<file path="src/rtl/flow_ctrl.sv">
`default_nettype none
// ============================================================================
//  Module      : flow_ctrl
//  Description : Pipeline flow controller. Each cycle it tells the PC, IF/ID,
//                ID/EX and EX/MEM registers to WORK (advance), STOP (hold) or
//                REFRESH (load a bubble). It resolves taken jumps, load-use
//                hazards, multi-cycle (divide) operations and debug halt
//                requests.
//  Revision    : 1.0 - initial release
// ----------------------------------------------------------------------------
//  Ports
//    clk            in   1               pipeline clock
//    rst            in   1               synchronous active-high reset
//    ex_load_i      in   1               instruction in EX is a load
//    ex_rd_adder_i  in   REG_ADDR_WIDTH  EX destination register
//    id_rs1_adder_i in   REG_ADDR_WIDTH  ID source register 1
//    id_rs2_adder_i in   REG_ADDR_WIDTH  ID source register 2
//    id_rs1_used_i  in   1               ID actually reads rs1
//    id_rs2_used_i  in   1               ID actually reads rs2
//    jump_taken_i   in   1               EX resolved a taken branch/jump
//    mc_start_i     in   1               multi-cycle op starts in EX
//    mc_done_i      in   1               multi-cycle result valid this cycle
//    halt_req_i     in   1               debug halt request (level)
//    flow_pc_o      out  FLOW_WIDTH      PC register control
//    flow_id_o      out  FLOW_WIDTH      IF/ID register control
//    flow_ex_o      out  FLOW_WIDTH      ID/EX register control
//    flow_mem_o     out  FLOW_WIDTH      EX/MEM register control
//    halt_ack_o     out  1               registered, core is halted
//    stall_cnt_o    out  32              stall cycle count (STALL_CNT_EN only)
//
//  Build option
//    STALL_CNT_EN : when defined, adds the saturating stall counter and the
//                   stall_cnt_o port.
//
//  Flow encoding : WORK = 0, STOP = 1, REFRESH = 2
// ============================================================================
module flow_ctrl #(
  parameter int REG_ADDR_WIDTH = 5,
  parameter int FLOW_WIDTH     = 2
) (
  input  logic                      clk,
  input  logic                      rst,
  input  logic                      ex_load_i,
  input  logic [REG_ADDR_WIDTH-1:0] ex_rd_adder_i,
  input  logic [REG_ADDR_WIDTH-1:0] id_rs1_adder_i,
  input  logic [REG_ADDR_WIDTH-1:0] id_rs2_adder_i,
  input  logic                      id_rs1_used_i,
  input  logic                      id_rs2_used_i,
  input  logic                      jump_taken_i,
  input  logic                      mc_start_i,
  input  logic                      mc_done_i,
  input  logic                      halt_req_i,
  output logic [FLOW_WIDTH-1:0]     flow_pc_o,
  output logic [FLOW_WIDTH-1:0]     flow_id_o,
  output logic [FLOW_WIDTH-1:0]     flow_ex_o,
  output logic [FLOW_WIDTH-1:0]     flow_mem_o,
  output logic                      halt_ack_o
`ifdef STALL_CNT_EN
  ,
  output logic [31:0]               stall_cnt_o
`endif
);

  localparam logic [FLOW_WIDTH-1:0] FLOW_WORK    = FLOW_WIDTH'(0);
  localparam logic [FLOW_WIDTH-1:0] FLOW_STOP    = FLOW_WIDTH'(1);
  localparam logic [FLOW_WIDTH-1:0] FLOW_REFRESH = FLOW_WIDTH'(2);

  typedef enum logic [1:0] {
    RUN     = 2'd0,
    MC_WAIT = 2'd1,
    DRAIN   = 2'd2,
    HALT    = 2'd3
  } state_e;

  state_e state_q, state_d;
  // Drain cycles still to go after the current one (loaded with 1 on entry).
  logic   drain_cnt_q, drain_cnt_d;
  logic   halt_ack_q;
  logic   w_hazard;

  // Load-use hazard: x0 is never a real dependency.
  assign w_hazard = ex_load_i && (ex_rd_adder_i != '0) &&
                    (((ex_rd_adder_i == id_rs1_adder_i) && id_rs1_used_i) ||
                     ((ex_rd_adder_i == id_rs2_adder_i) && id_rs2_used_i));

  always_comb begin
    state_d     = state_q;
    drain_cnt_d = drain_cnt_q;
    flow_pc_o   = FLOW_WORK;
    flow_id_o   = FLOW_WORK;
    flow_ex_o   = FLOW_WORK;
    flow_mem_o  = FLOW_WORK;

    case (state_q)
      RUN: begin
        if (jump_taken_i) begin
          flow_id_o = FLOW_REFRESH;
          flow_ex_o = FLOW_REFRESH;
        end else if (mc_start_i) begin
          flow_pc_o  = FLOW_STOP;
          flow_id_o  = FLOW_STOP;
          flow_ex_o  = FLOW_STOP;
          flow_mem_o = FLOW_REFRESH;
          state_d    = MC_WAIT;
        end else if (w_hazard || halt_req_i) begin
          // Hold fetch/decode and push a bubble into EX.
          flow_pc_o = FLOW_STOP;
          flow_id_o = FLOW_STOP;
          flow_ex_o = FLOW_REFRESH;
          if (!w_hazard) begin
            state_d     = DRAIN;
            drain_cnt_d = 1'b1;
          end
        end
      end

      MC_WAIT: begin
        if (mc_done_i) begin
          state_d = RUN;
        end else begin
          flow_pc_o  = FLOW_STOP;
          flow_id_o  = FLOW_STOP;
          flow_ex_o  = FLOW_STOP;
          flow_mem_o = FLOW_REFRESH;
        end
      end

      DRAIN: begin
        if (jump_taken_i) begin
          flow_id_o = FLOW_REFRESH;
          flow_ex_o = FLOW_REFRESH;
        end else if (mc_start_i) begin
          flow_pc_o  = FLOW_STOP;
          flow_id_o  = FLOW_STOP;
          flow_ex_o  = FLOW_STOP;
          flow_mem_o = FLOW_REFRESH;
        end else begin
          flow_pc_o = FLOW_STOP;
          flow_id_o = FLOW_STOP;
          flow_ex_o = FLOW_REFRESH;
        end

        // A divide started during drain must complete; the halt is then
        // re-requested from RUN.
        if (!jump_taken_i && mc_start_i) begin
          state_d     = MC_WAIT;
          drain_cnt_d = 1'b0;
        end else if (!halt_req_i) begin
          state_d     = RUN;
          drain_cnt_d = 1'b0;
        end else if (drain_cnt_q == 1'b0) begin
          state_d = HALT;
        end else begin
          drain_cnt_d = 1'b0;
        end
      end

      HALT: begin
        flow_pc_o  = FLOW_STOP;
        flow_id_o  = FLOW_STOP;
        flow_ex_o  = FLOW_STOP;
        flow_mem_o = FLOW_STOP;
        if (!halt_req_i) begin
          state_d = RUN;
        end
      end

      default: begin
        state_d = RUN;
      end
    endcase

    // Reset flushes every pipeline register regardless of state.
    if (rst) begin
      flow_pc_o  = FLOW_REFRESH;
      flow_id_o  = FLOW_REFRESH;
      flow_ex_o  = FLOW_REFRESH;
      flow_mem_o = FLOW_REFRESH;
    end
  end

  always_ff @(posedge clk) begin
    if (rst) begin
      state_q     <= RUN;
      drain_cnt_q <= 1'b0;
      halt_ack_q  <= 1'b0;
    end else begin
      state_q     <= state_d;
      drain_cnt_q <= drain_cnt_d;
      halt_ack_q  <= (state_d == HALT);
    end
  end

  assign halt_ack_o = halt_ack_q;

`ifdef STALL_CNT_EN
  logic [31:0] stall_cnt_q;

  // Cycles spent halted are deliberate, not stalls.
  always_ff @(posedge clk) begin
    if (rst) begin
      stall_cnt_q <= '0;
    end else if ((flow_pc_o == FLOW_STOP) && (state_q != HALT) &&
                 (stall_cnt_q != 32'hFFFF_FFFF)) begin
      stall_cnt_q <= stall_cnt_q + 32'd1;
    end
  end

  assign stall_cnt_o = stall_cnt_q;
`endif

endmodule
`default_nettype wire

</file>
<file path="config.mk">
export PLATFORM = asap7
export DESIGN_NAME = flow_ctrl
export DESIGN_NICKNAME = d
export VERILOG_FILES = /design/src/rtl/flow_ctrl.sv
export SDC_FILE = /design/constraint.sdc
export NUM_CORES = 1
export LEC_CHECK = 0
export BUFFER_PORTS_ARGS = -buffer_cell BUFx2_ASAP7_75t_R
export CAP_MARGIN = 20
export CORE_AREA = 1 1 5.1 5.3
export CORNER = BC
export CTS_BUF_LIST = BUFx8_ASAP7_75t_R
export DETAILED_ROUTE_END_ITERATION = 16
export DIE_AREA = 0 0 6.1 6.3
export GPL_ROUTABILITY_DRIVEN = 0
export PLACE_DENSITY = 0.85
export SYNTH_ARGS = -nofsm -noshare
export SYNTH_HDL_FRONTEND = slang
export SYNTH_SLANG_ARGS = --single-unit
</file>
<file path="constraint.sdc">
# times in ps, capacitances in fF
create_clock -name clk -period 380 [get_ports clk]
set_input_delay 19 -clock clk [delete_from_list [all_inputs] [get_ports clk]]
set_output_delay 19 -clock clk [all_outputs]
set_load 1 [all_outputs]
</file>
==> impl_metrics.env, run 1 <==
export IMPL_clock_sinks=4
export IMPL_cts_tree="built"
export IMPL_syn_area_um2=7.79
export IMPL_drv_cap=0
export IMPL_clock_latency_ps=31
export IMPL_finalSetupViolations=0
export IMPL_overflow=0
export IMPL_dpl_hpwl_um=162
export IMPL_cts_buffers_inserted=3
export IMPL_path_cells="INVx5 > AND3x4 > OR3x1 > AO22x2 > BUFx2"
export IMPL_numPlacedInstances=125
export IMPL_crit_type="flop to primary output"
export IMPL_via_count=727
export IMPL_skew_ps=0.667
export IMPL_worstPathMaxFanout=9
export IMPL_area_delta_synth_final_pct=44.2
export IMPL_power_density_nw_per_um2=8420
export IMPL_drv_slew=0
export IMPL_yosysSeqAreaShare=0.150
export IMPL_cpPeakStageDelay_ps=64
export IMPL_p_leak_nw=7.61
export IMPL_hp_class="input port to flop"
export IMPL_cp_slowest_cell="DFFHQNx1"
export IMPL_avgSynthCellArea_um2=0.118
export IMPL_drt_first_iter_violations=5
export IMPL_ys_ff_latch=4
export IMPL_hold_violations=0
export IMPL_first_pass_iters=2
export IMPL_cts_buffer_depth=2
export IMPL_initial_core_util=0.475
export IMPL_final_common_cell="BUFx2"
export IMPL_die_h_um=6.30
export IMPL_grt_max_degree=10
export IMPL_dieArea_um2=38.4
export IMPL_rsz0062_at_grt="false"
export IMPL_fin_crit_ps=203
export IMPL_p_comb_frac=0.336
export IMPL_grtUsageTotal=0.0623
export IMPL_root_buffer="BUFx8"
export IMPL_nets=124
export IMPL_ir_drop_uv=4100
export IMPL_ios=33
export IMPL_clock_fmax_mhz=4940
export IMPL_power_frac_clock=0.462
export IMPL_yosysTopAreaCellShare=0.206
export IMPL_final_cell_mix="BUFx2, XNOR2x2, INVx1"
export IMPL_vias_per_cell=5.68
export IMPL_synth_area_leader_cell="XNOR2x2"
export IMPL_tightestPinTransition_ps=70.9
export IMPL_start_kind="flop"
export IMPL_swShare=0.234
export IMPL_synth_distinct_cells=25
export IMPL_ctsHtreeMaxLevel=1
export IMPL_synth_warnings=1
export IMPL_final_cell_count_no_fill=128
export IMPL_syn_inst=66
export IMPL_row_count=15
export IMPL_cts_setup_buffers=0
export IMPL_finalCritPeriodShare=0.533
export IMPL_cp_required_ps=361
export IMPL_p_int_mw=0.0724
export IMPL_core_um2=16.4
export IMPL_fin_setup_tns_ps=0
export IMPL_portBuffers=32
export IMPL_antenna_left=0
export IMPL_utilization=0.684
export IMPL_grt_pass1_wl_um=312
export IMPL_num_antenna_cells=0
export IMPL_clk_pin_slew_worst_paths_ps=7
export IMPL_nFillCells=96
export IMPL_synth_area_top_cells="XNOR2x2, DFFHQNx1, AND2x2"
export IMPL_ctsResizeCount=0
export IMPL_p_sw_mw=0.0221
export IMPL_critPathTopFamily="flip-flops"
export IMPL_end_kind="primary output"
export IMPL_grt_pass1_vias=776
export IMPL_worstPathArrival_ps=184
export IMPL_sequentialPowerShare=0.202
export IMPL_status="finished, final reports clean"
export IMPL_drive_gt1_frac=0.673
export IMPL_syn_num_nets=90
export IMPL_drt_total_wl_um=181
export IMPL_chipWidth_um=6.10
export IMPL_fin_hold_ws_ps=18.3
export IMPL_remaining_drc_errors=0
export IMPL_post_drt_wl_per_cell_um=1.41
export IMPL_cts_hold_buf=0
export IMPL_slew_headroom=0.778
export IMPL_cp_num_buf_inv=2
## cell type report
class	count	area (um^2)	share of cell area
well taps	30	0.875	0.0779
repair buffers	32	2.33	0.208
inverters	10	0.496	0.0442
flip-flops and latches	4	1.17	0.104
multi-input cells	49	5.83	0.519
clock buffers	3	0.525	0.0468
## cell families after synthesis
group,synth area share
simple gates,0.301
compound gates,0.242
buf+inv,0.101
xor+xnor,0.206
flops,0.150
## sequential cells by signal (all words and copies together) (netlist names)
name	cells
drain_cnt_q	1
halt_ack_o	1
state_q	2
## worst register-to-register path, delay by kind of cell, from the launching register on
kind	cells	stage delay (ps)
DFF	1	64
and+or+nand+nor	2	56
AOI/OAI and AO/OA	1	25
## cells in the mapped netlist
cell type and number:
AND3x2 2, AND3x1 1, AO21x1 1, AND3x4 1
INVx1 9, AO22x2 1, OA22x2 1, OA21x2 5
NAND2x1 3, AND2x2 6, OA31x2 1, AOI22x1 2
AO21x2 1, AO33x2 1, AND4x1 4, OR3x1 5
BUFx6f 1, XNOR2x2 10, OR5x1 1, OR4x1 1
AO32x1 1, OA211x2 1, DFFHQNx1 4, INVx5 1
BUFx2 2
## per-stage QoR
step / area, um^2 / power (mW) / worst slack, ps
2_1_floorplan: 7.79 / 0.0407 / 230
3_3_place_gp: 10.7 / 0.0508 / 214
3_5_place_dp: 10.7 / 0.0511 / 212
4_1_cts: 11.2 / 0.0946 / 179
5_1_grt: 11.2 / 0.0970 / 173
6_report: 11.2 / 0.0946 / 177
## power groups by stage
stage | logic (mW) | clock network (mW) | registers [mW]
2_1_floorplan | 0.0224 | 0 | 0.0183
3_3_place_gp | 0.0314 | 0 | 0.0194
3_5_place_dp | 0.0317 | 0 | 0.0194
4_1_cts | 0.0318 | 0.0437 | 0.0191
5_1_grt | 0.0330 | 0.0448 | 0.0192
6_report | 0.0318 | 0.0436 | 0.0191
## per-layer routing
layer	routed length, um	GRT usage
M4	24	0.0493
M7	0	0
M2	59	0.119
M3	84	0.115
M6	0	0
M5	13	0.0261
## path summary, 6_finish.rpt
path | slack, ps | depth (start not counted) | to | start
max | 177 | 5 | flow_id_o[0] | state_q[0]
min | 18 | 3 | halt_ack_o | halt_req_i
max reg2reg | 226 | 3 | halt_ack_o | state_q[0]
min reg2reg | 53 | 2 | drain_cnt_q | drain_cnt_q
Note: power is estimated with default switching activity, not from simulation.
==> run 2, diff against run 1 <==
--- a/config.mk
+++ b/config.mk
@@ -7,13 +7,13 @@
 export LEC_CHECK = 0
 export BUFFER_PORTS_ARGS = -buffer_cell BUFx2_ASAP7_75t_R
 export CAP_MARGIN = 20
-export CORE_AREA = 1 1 5.1 5.3
+export CORE_MARGIN = 1
+export CORE_UTILIZATION = 47
 export CORNER = BC
 export CTS_BUF_LIST = BUFx8_ASAP7_75t_R
 export DETAILED_ROUTE_END_ITERATION = 16
-export DIE_AREA = 0 0 6.1 6.3
 export GPL_ROUTABILITY_DRIVEN = 0
-export PLACE_DENSITY = 0.85
+export PLACE_DENSITY = 0.84
 export SYNTH_ARGS = -nofsm -noshare
 export SYNTH_HDL_FRONTEND = slang
 export SYNTH_SLANG_ARGS = --single-unit
==> constraint.sdc (replaced) <==
# times in ps, capacitances in fF
create_clock -name clk -period 190 [get_ports clk]
set_input_delay 9.5 -clock clk [delete_from_list [all_inputs] [get_ports clk]]
set_output_delay 9.5 -clock clk [all_outputs]
set_load 1 [all_outputs]
==> run 2 against run 1 <==
Against the previous run: global-route usage increased by 0.15 points; routed wire length decreased by 2.8%; combinational power increased by 99%; utilization increased by 5.6 points; flip-flop and latch count unchanged; register-to-register slack got worse by 180 ps; die area decreased by 4.1%; critical path type unchanged; largest cell class unchanged.
==> impl_metrics.env, run 2 (synthesized netlist as in run 1, its figures left out) <==
export IMPL_status="finished, final reports clean"
export IMPL_drt_total_wl_um=176
export IMPL_dpl_hpwl_um=155
export IMPL_first_pass_iters=2
export IMPL_clock_sinks=4
export IMPL_drv_cap=0
export IMPL_cts_hold_buf=0
export IMPL_drv_slew=0
export IMPL_core_um2=15.1
export IMPL_vias_per_cell=6.02
export IMPL_worstPathMaxFanout=7
export IMPL_fin_hold_ws_ps=10.1
export IMPL_nFillCells=93
export IMPL_fin_crit_ps=186
export IMPL_drive_gt1_frac=0.684
export IMPL_final_cell_mix="BUFx2, XNOR2x2, INVx1"
export IMPL_root_buffer="BUFx8"
export IMPL_ios=33
export IMPL_cp_required_ps=181
export IMPL_regMostFlops="state_q"
export IMPL_remaining_drc_errors=0
export IMPL_chipWidth_um=6.07
export IMPL_cp_num_buf_inv=2
export IMPL_end_kind="primary output"
export IMPL_dieArea_um2=36.8
export IMPL_power_density_nw_per_um2=16800
export IMPL_grt_pass1_vias=829
export IMPL_hp_class="input port to flop"
export IMPL_layout_setup_ws_ps=3.54
export IMPL_drt_first_iter_violations=6
export IMPL_clock_fmax_mhz=5360
export IMPL_wl_m2_um=56
export IMPL_grt_max_degree=10
export IMPL_finalCritPeriodShare=0.981
export IMPL_critPathTopFamily="flip-flops"
export IMPL_cts_buffers_inserted=3
export IMPL_clk_pin_slew_worst_paths_ps=7
export IMPL_multiInputGateArea_um2=5.83
export IMPL_grt_pass1_wl_um=295
export IMPL_hold_violations=0
export IMPL_rsz0062_at_grt="false"
export IMPL_cts_setup_buffers=0
export IMPL_path_cells="INVx1 > OR4x1 > OA22x2 > OA21x2 > BUFx2"
export IMPL_skew_ps=0.315
export IMPL_finalSetupViolations=0
export IMPL_clock_latency_ps=30
export IMPL_via_count=758
export IMPL_top_layer="M5"
export IMPL_overflow=0
export IMPL_ctsHtreeMaxLevel=1
export IMPL_worstPathArrival_ps=177
export IMPL_row_count=14
export IMPL_cpPeakStageDelay_ps=54
export IMPL_p_leak_nw=7.66
export IMPL_crit_type="flop to primary output"
export IMPL_dpl_cell_area_um2=10.6
export IMPL_ctsResizeCount=1
export IMPL_cts_tree="built"
export IMPL_seq_area_um2=1.18
export IMPL_antenna_left=0
export IMPL_nets=124
export IMPL_dr_wl_m4_um=20
export IMPL_ir_drop_uv=6230
export IMPL_slew_headroom=0.848
export IMPL_fin_setup_tns_ps=0
export IMPL_finalInstanceArea_um2=11.2
export IMPL_grtUsageTotal=0.0639
export IMPL_tightestPinTransition_ps=48.8
export IMPL_cts_buffer_depth=2
export IMPL_num_antenna_cells=0
export IMPL_cp_slowest_cell="DFFHQNx1"
export IMPL_wl_m3_um=77
export IMPL_portBuffers=32
export IMPL_die_h_um=6.07
export IMPL_pre_cts_ws_ps=31.0
export IMPL_initial_core_util=0.515
export IMPL_area_delta_synth_final_pct=43.6
export IMPL_largest_reg_flops=2
export IMPL_post_drt_wl_per_cell_um=1.40
export IMPL_start_kind="flop"
export IMPL_final_common_cell="BUFx2"
[run 2: cell count changes in the layout (fill, tap and decap cells not counted)]
cell / previous run / this run
DFFHQNx1: 4 / 3
DFFHQNx2: 0 / 1
[run 2: final timing paths]
check	depth (start not counted)	slack (ps)	end	start
min	3	10	halt_ack_o	halt_req_i
max	5	4	flow_ex_o[1]	state_q[1]
max reg2reg	4	45	halt_ack_o	state_q[1]
min reg2reg	2	54	drain_cnt_q	drain_cnt_q
[run 2: per-stage QoR]
| step | utilization | std cells | total power [mW] |
|---|---|---|---|
| 6_report | 0.740 | 126 | 0.188 |
| 3_5_place_dp | 0.705 | 123 | 0.102 |
| 2_1_floorplan | - | 66 | 0.0814 |
| 4_1_cts | 0.740 | 126 | 0.189 |
| 3_3_place_gp | 0.705 | 123 | 0.102 |
| 5_1_grt | 0.740 | 126 | 0.193 |
[run 2: final cells by class]
class	instances	area share
flip-flops and latches	4	0.106
clock buffers	3	0.0469
multi-input cells	49	0.522
inverters	10	0.0443
repair buffers	32	0.209
well taps	28	0.0730
[run 2: power by group]
group | total, mW | switching [mW] | leakage (nW) | internal (mW)
combinational | 0.0633 | 0.0239 | 6.50 | 0.0394
sequential | 0.0385 | 0.00387 | 0.696 | 0.0346
clock | 0.0863 | 0.0154 | 0.457 | 0.0709
total | 0.188 | 0.0432 | 7.66 | 0.145
[run 2: worst register-to-register path, stage by stage, from the launching register on]
cell and delay, ps:
DFFHQNx1 53, INVx1 19, OA211x2 22, OA31x2 20, AND3x2 20
[run 2: routing by layer]
layer / vias up / GRT usage
M7: - / 0
M6: 0 / 0
M5: 0 / 0.0491
M4: 27 / 0.0298
M3: 64 / 0.117
M2: 370 / 0.121
M1: 297 / -
==> run 3, diff against run 2 <==
--- a/config.mk
+++ b/config.mk
@@ -5,7 +5,7 @@
 export SDC_FILE = /design/constraint.sdc
 export NUM_CORES = 1
 export LEC_CHECK = 0
-export BUFFER_PORTS_ARGS = -buffer_cell BUFx2_ASAP7_75t_R
+export BUFFER_PORTS_ARGS = -buffer_cell BUFx4_ASAP7_75t_R
 export CAP_MARGIN = 20
 export CORE_MARGIN = 1
 export CORE_UTILIZATION = 47
@@ -14,6 +14,7 @@
 export DETAILED_ROUTE_END_ITERATION = 16
 export GPL_ROUTABILITY_DRIVEN = 0
 export PLACE_DENSITY = 0.84
+export SLEW_MARGIN = 40
 export SYNTH_ARGS = -nofsm -noshare
 export SYNTH_HDL_FRONTEND = slang
 export SYNTH_SLANG_ARGS = --single-unit
==> run 3 against run 2 <==
Against the previous run: non-clock buffer count is 1 higher; worst hold slack better by 3.1 ps; combinational power is 17% higher; maximum frequency is 1.3% higher; cell count is 0.79% higher; total power is 6.1% higher; critical endpoint is now flow_id_o[0]; largest cell class unchanged.
==> impl_metrics.env, run 3 (synthesized netlist as in run 1, its figures left out) <==
export IMPL_grtUsageTotal=0.0692
export IMPL_grt_pass1_vias=774
export IMPL_totalPowerFinal_mw=0.200
export IMPL_cts_buffers_inserted=3
export IMPL_fin_crit_ps=184
export IMPL_power_density_nw_per_um2=16300
export IMPL_dieArea_um2=36.8
export IMPL_via_count=788
export IMPL_end_kind="primary output"
export IMPL_finalCritPeriodShare=0.968
export IMPL_drv_cap=0
export IMPL_ir_drop_uv=6370
export IMPL_min_path_cells=3
export IMPL_initial_core_util=0.515
export IMPL_rrSetupSlack_ps=49
export IMPL_post_drt_wl_per_cell_um=1.51
export IMPL_grt_max_degree=10
export IMPL_nFillCells=88
export IMPL_clock_fmax_mhz=5440
export IMPL_skew_ps=0.323
export IMPL_rsz0062_at_grt="false"
export IMPL_regMostFlops="state_q"
export IMPL_overflow=0
export IMPL_dpl_cell_area_um2=11.6
export IMPL_hp_class="input port to flop"
export IMPL_drt_first_iter_violations=17
export IMPL_num_antenna_cells=0
export IMPL_sequentialPowerShare=0.192
export IMPL_hold_violations=0
export IMPL_tightestPinTransition_ps=39.7
export IMPL_cts_hold_buf=0
export IMPL_swShare=0.222
export IMPL_status="finished, final reports clean"
export IMPL_clock_sinks=4
export IMPL_first_pass_iters=2
export IMPL_rr_worst_depth=4
export IMPL_grt_pass1_wl_um=305
export IMPL_dr_wl_m4_um=21
export IMPL_worstPathArrival_ps=174
export IMPL_cp_required_ps=181
export IMPL_remaining_drc_errors=0
export IMPL_drive_gt1_frac=0.697
export IMPL_worstPathMaxFanout=8
export IMPL_drt_total_wl_um=192
export IMPL_clk_pin_slew_worst_paths_ps=7
export IMPL_finalSetupViolations=0
export IMPL_p_leak_nw=8.90
export IMPL_dpl_hpwl_um=165
export IMPL_vias_per_cell=6.20
export IMPL_final_common_cell="BUFx4"
export IMPL_chipWidth_um=6.07
export IMPL_p_int_mw=0.155
export IMPL_area_delta_synth_final_pct=56.9
export IMPL_finalInstanceArea_um2=12.2
export IMPL_wl_m3_um=85
export IMPL_p_sw_mw=0.0444
export IMPL_row_count=14
export IMPL_ctsHtreeMaxLevel=1
export IMPL_nets=125
export IMPL_final_cell_count_no_fill=127
export IMPL_fin_setup_tns_ps=0
export IMPL_final_cell_mix="BUFx4, XNOR2x2, INVx1"
export IMPL_numPlacedInstances=123
export IMPL_cts_buffer_depth=2
export IMPL_start_kind="flop"
export IMPL_clock_latency_ps=31
export IMPL_antenna_left=0
export IMPL_die_h_um=6.07
export IMPL_root_buffer="BUFx8"
export IMPL_ios=33
export IMPL_drv_slew=0
export IMPL_largest_reg_flops=2
export IMPL_p_comb_frac=0.372
export IMPL_portBuffers=32
export IMPL_cts_tree="built"
export IMPL_wl_m2_um=63
export IMPL_power_frac_clock=0.436
export IMPL_core_um2=15.1
export IMPL_slew_headroom=0.876
export IMPL_crit_type="flop to primary output"
-- run 3: cell count changes in the layout (fill, tap and decap cells not counted), sizes merged --
cell,delta
BUF,+1
-- run 3: worst paths after layout --
kind	from	to
max	state_q[0]	flow_id_o[0]
min	halt_req_i	halt_ack_o
max reg2reg	state_q[1]	halt_ack_o
min reg2reg	drain_cnt_q	drain_cnt_q
-- run 3: final cells by class --
type / instances / area (um^2) / share of cell area
timing repair buffer: 33 / 3.35 / 0.274
inverter: 10 / 0.496 / 0.0406
tap: 28 / 0.816 / 0.0668
clock buffer: 3 / 0.525 / 0.0430
sequential: 4 / 1.20 / 0.0979
multi-input combinational: 49 / 5.83 / 0.477
-- run 3: metrics by stage --
stage,hold slack (ps),worst slack (ps),util
CTS,13.0,1.50,0.802
global placement,44.5,28.6,0.766
finish,13.1,6.02,0.809
detailed placement,45.0,27.5,0.766
floorplan,23.7,49.6,-
global route,13.7,2.66,0.809
-- run 3: what timing repair did --
item | in CTS | in global routing
gates cloned | 0 | 0
resized for setup | 1 | 1
hold endpoints to repair | 0 | 0
setup buffers | 0 | 1
endpoints found under the setup margin | 2 | 3
-- run 3: power by group through the flow --
| stage | sequential (mW) | clock, mW | combinational [mW] |
|---|---|---|---|
| floorplan | 0.0366 | 0 | 0.0448 |
| global placement | 0.0387 | 0 | 0.0726 |
| detailed placement | 0.0387 | 0 | 0.0731 |
| CTS | 0.0383 | 0.0870 | 0.0732 |
| global route | 0.0384 | 0.0890 | 0.0765 |
| finish | 0.0383 | 0.0871 | 0.0743 |
-- run 3: metal layers --
layer | GRT usage | vias to the layer above | part of all wire
M1 | - | 299 | -
M3 | 0.124 | 66 | 0.44
M2 | 0.130 | 393 | 0.33
M5 | 0.0503 | 0 | 0.11
M6 | 0 | 0 | 0
M7 | 0 | - | 0
M4 | 0.0394 | 30 | 0.11
-- run 3: critical path, cell delays in order, from the launching register on --
cell and delay, ps:
DFFHQNx2 56, NAND2x1 18, AOI22x1 10, OR3x1 22, AO22x2 19, BUFx4 18
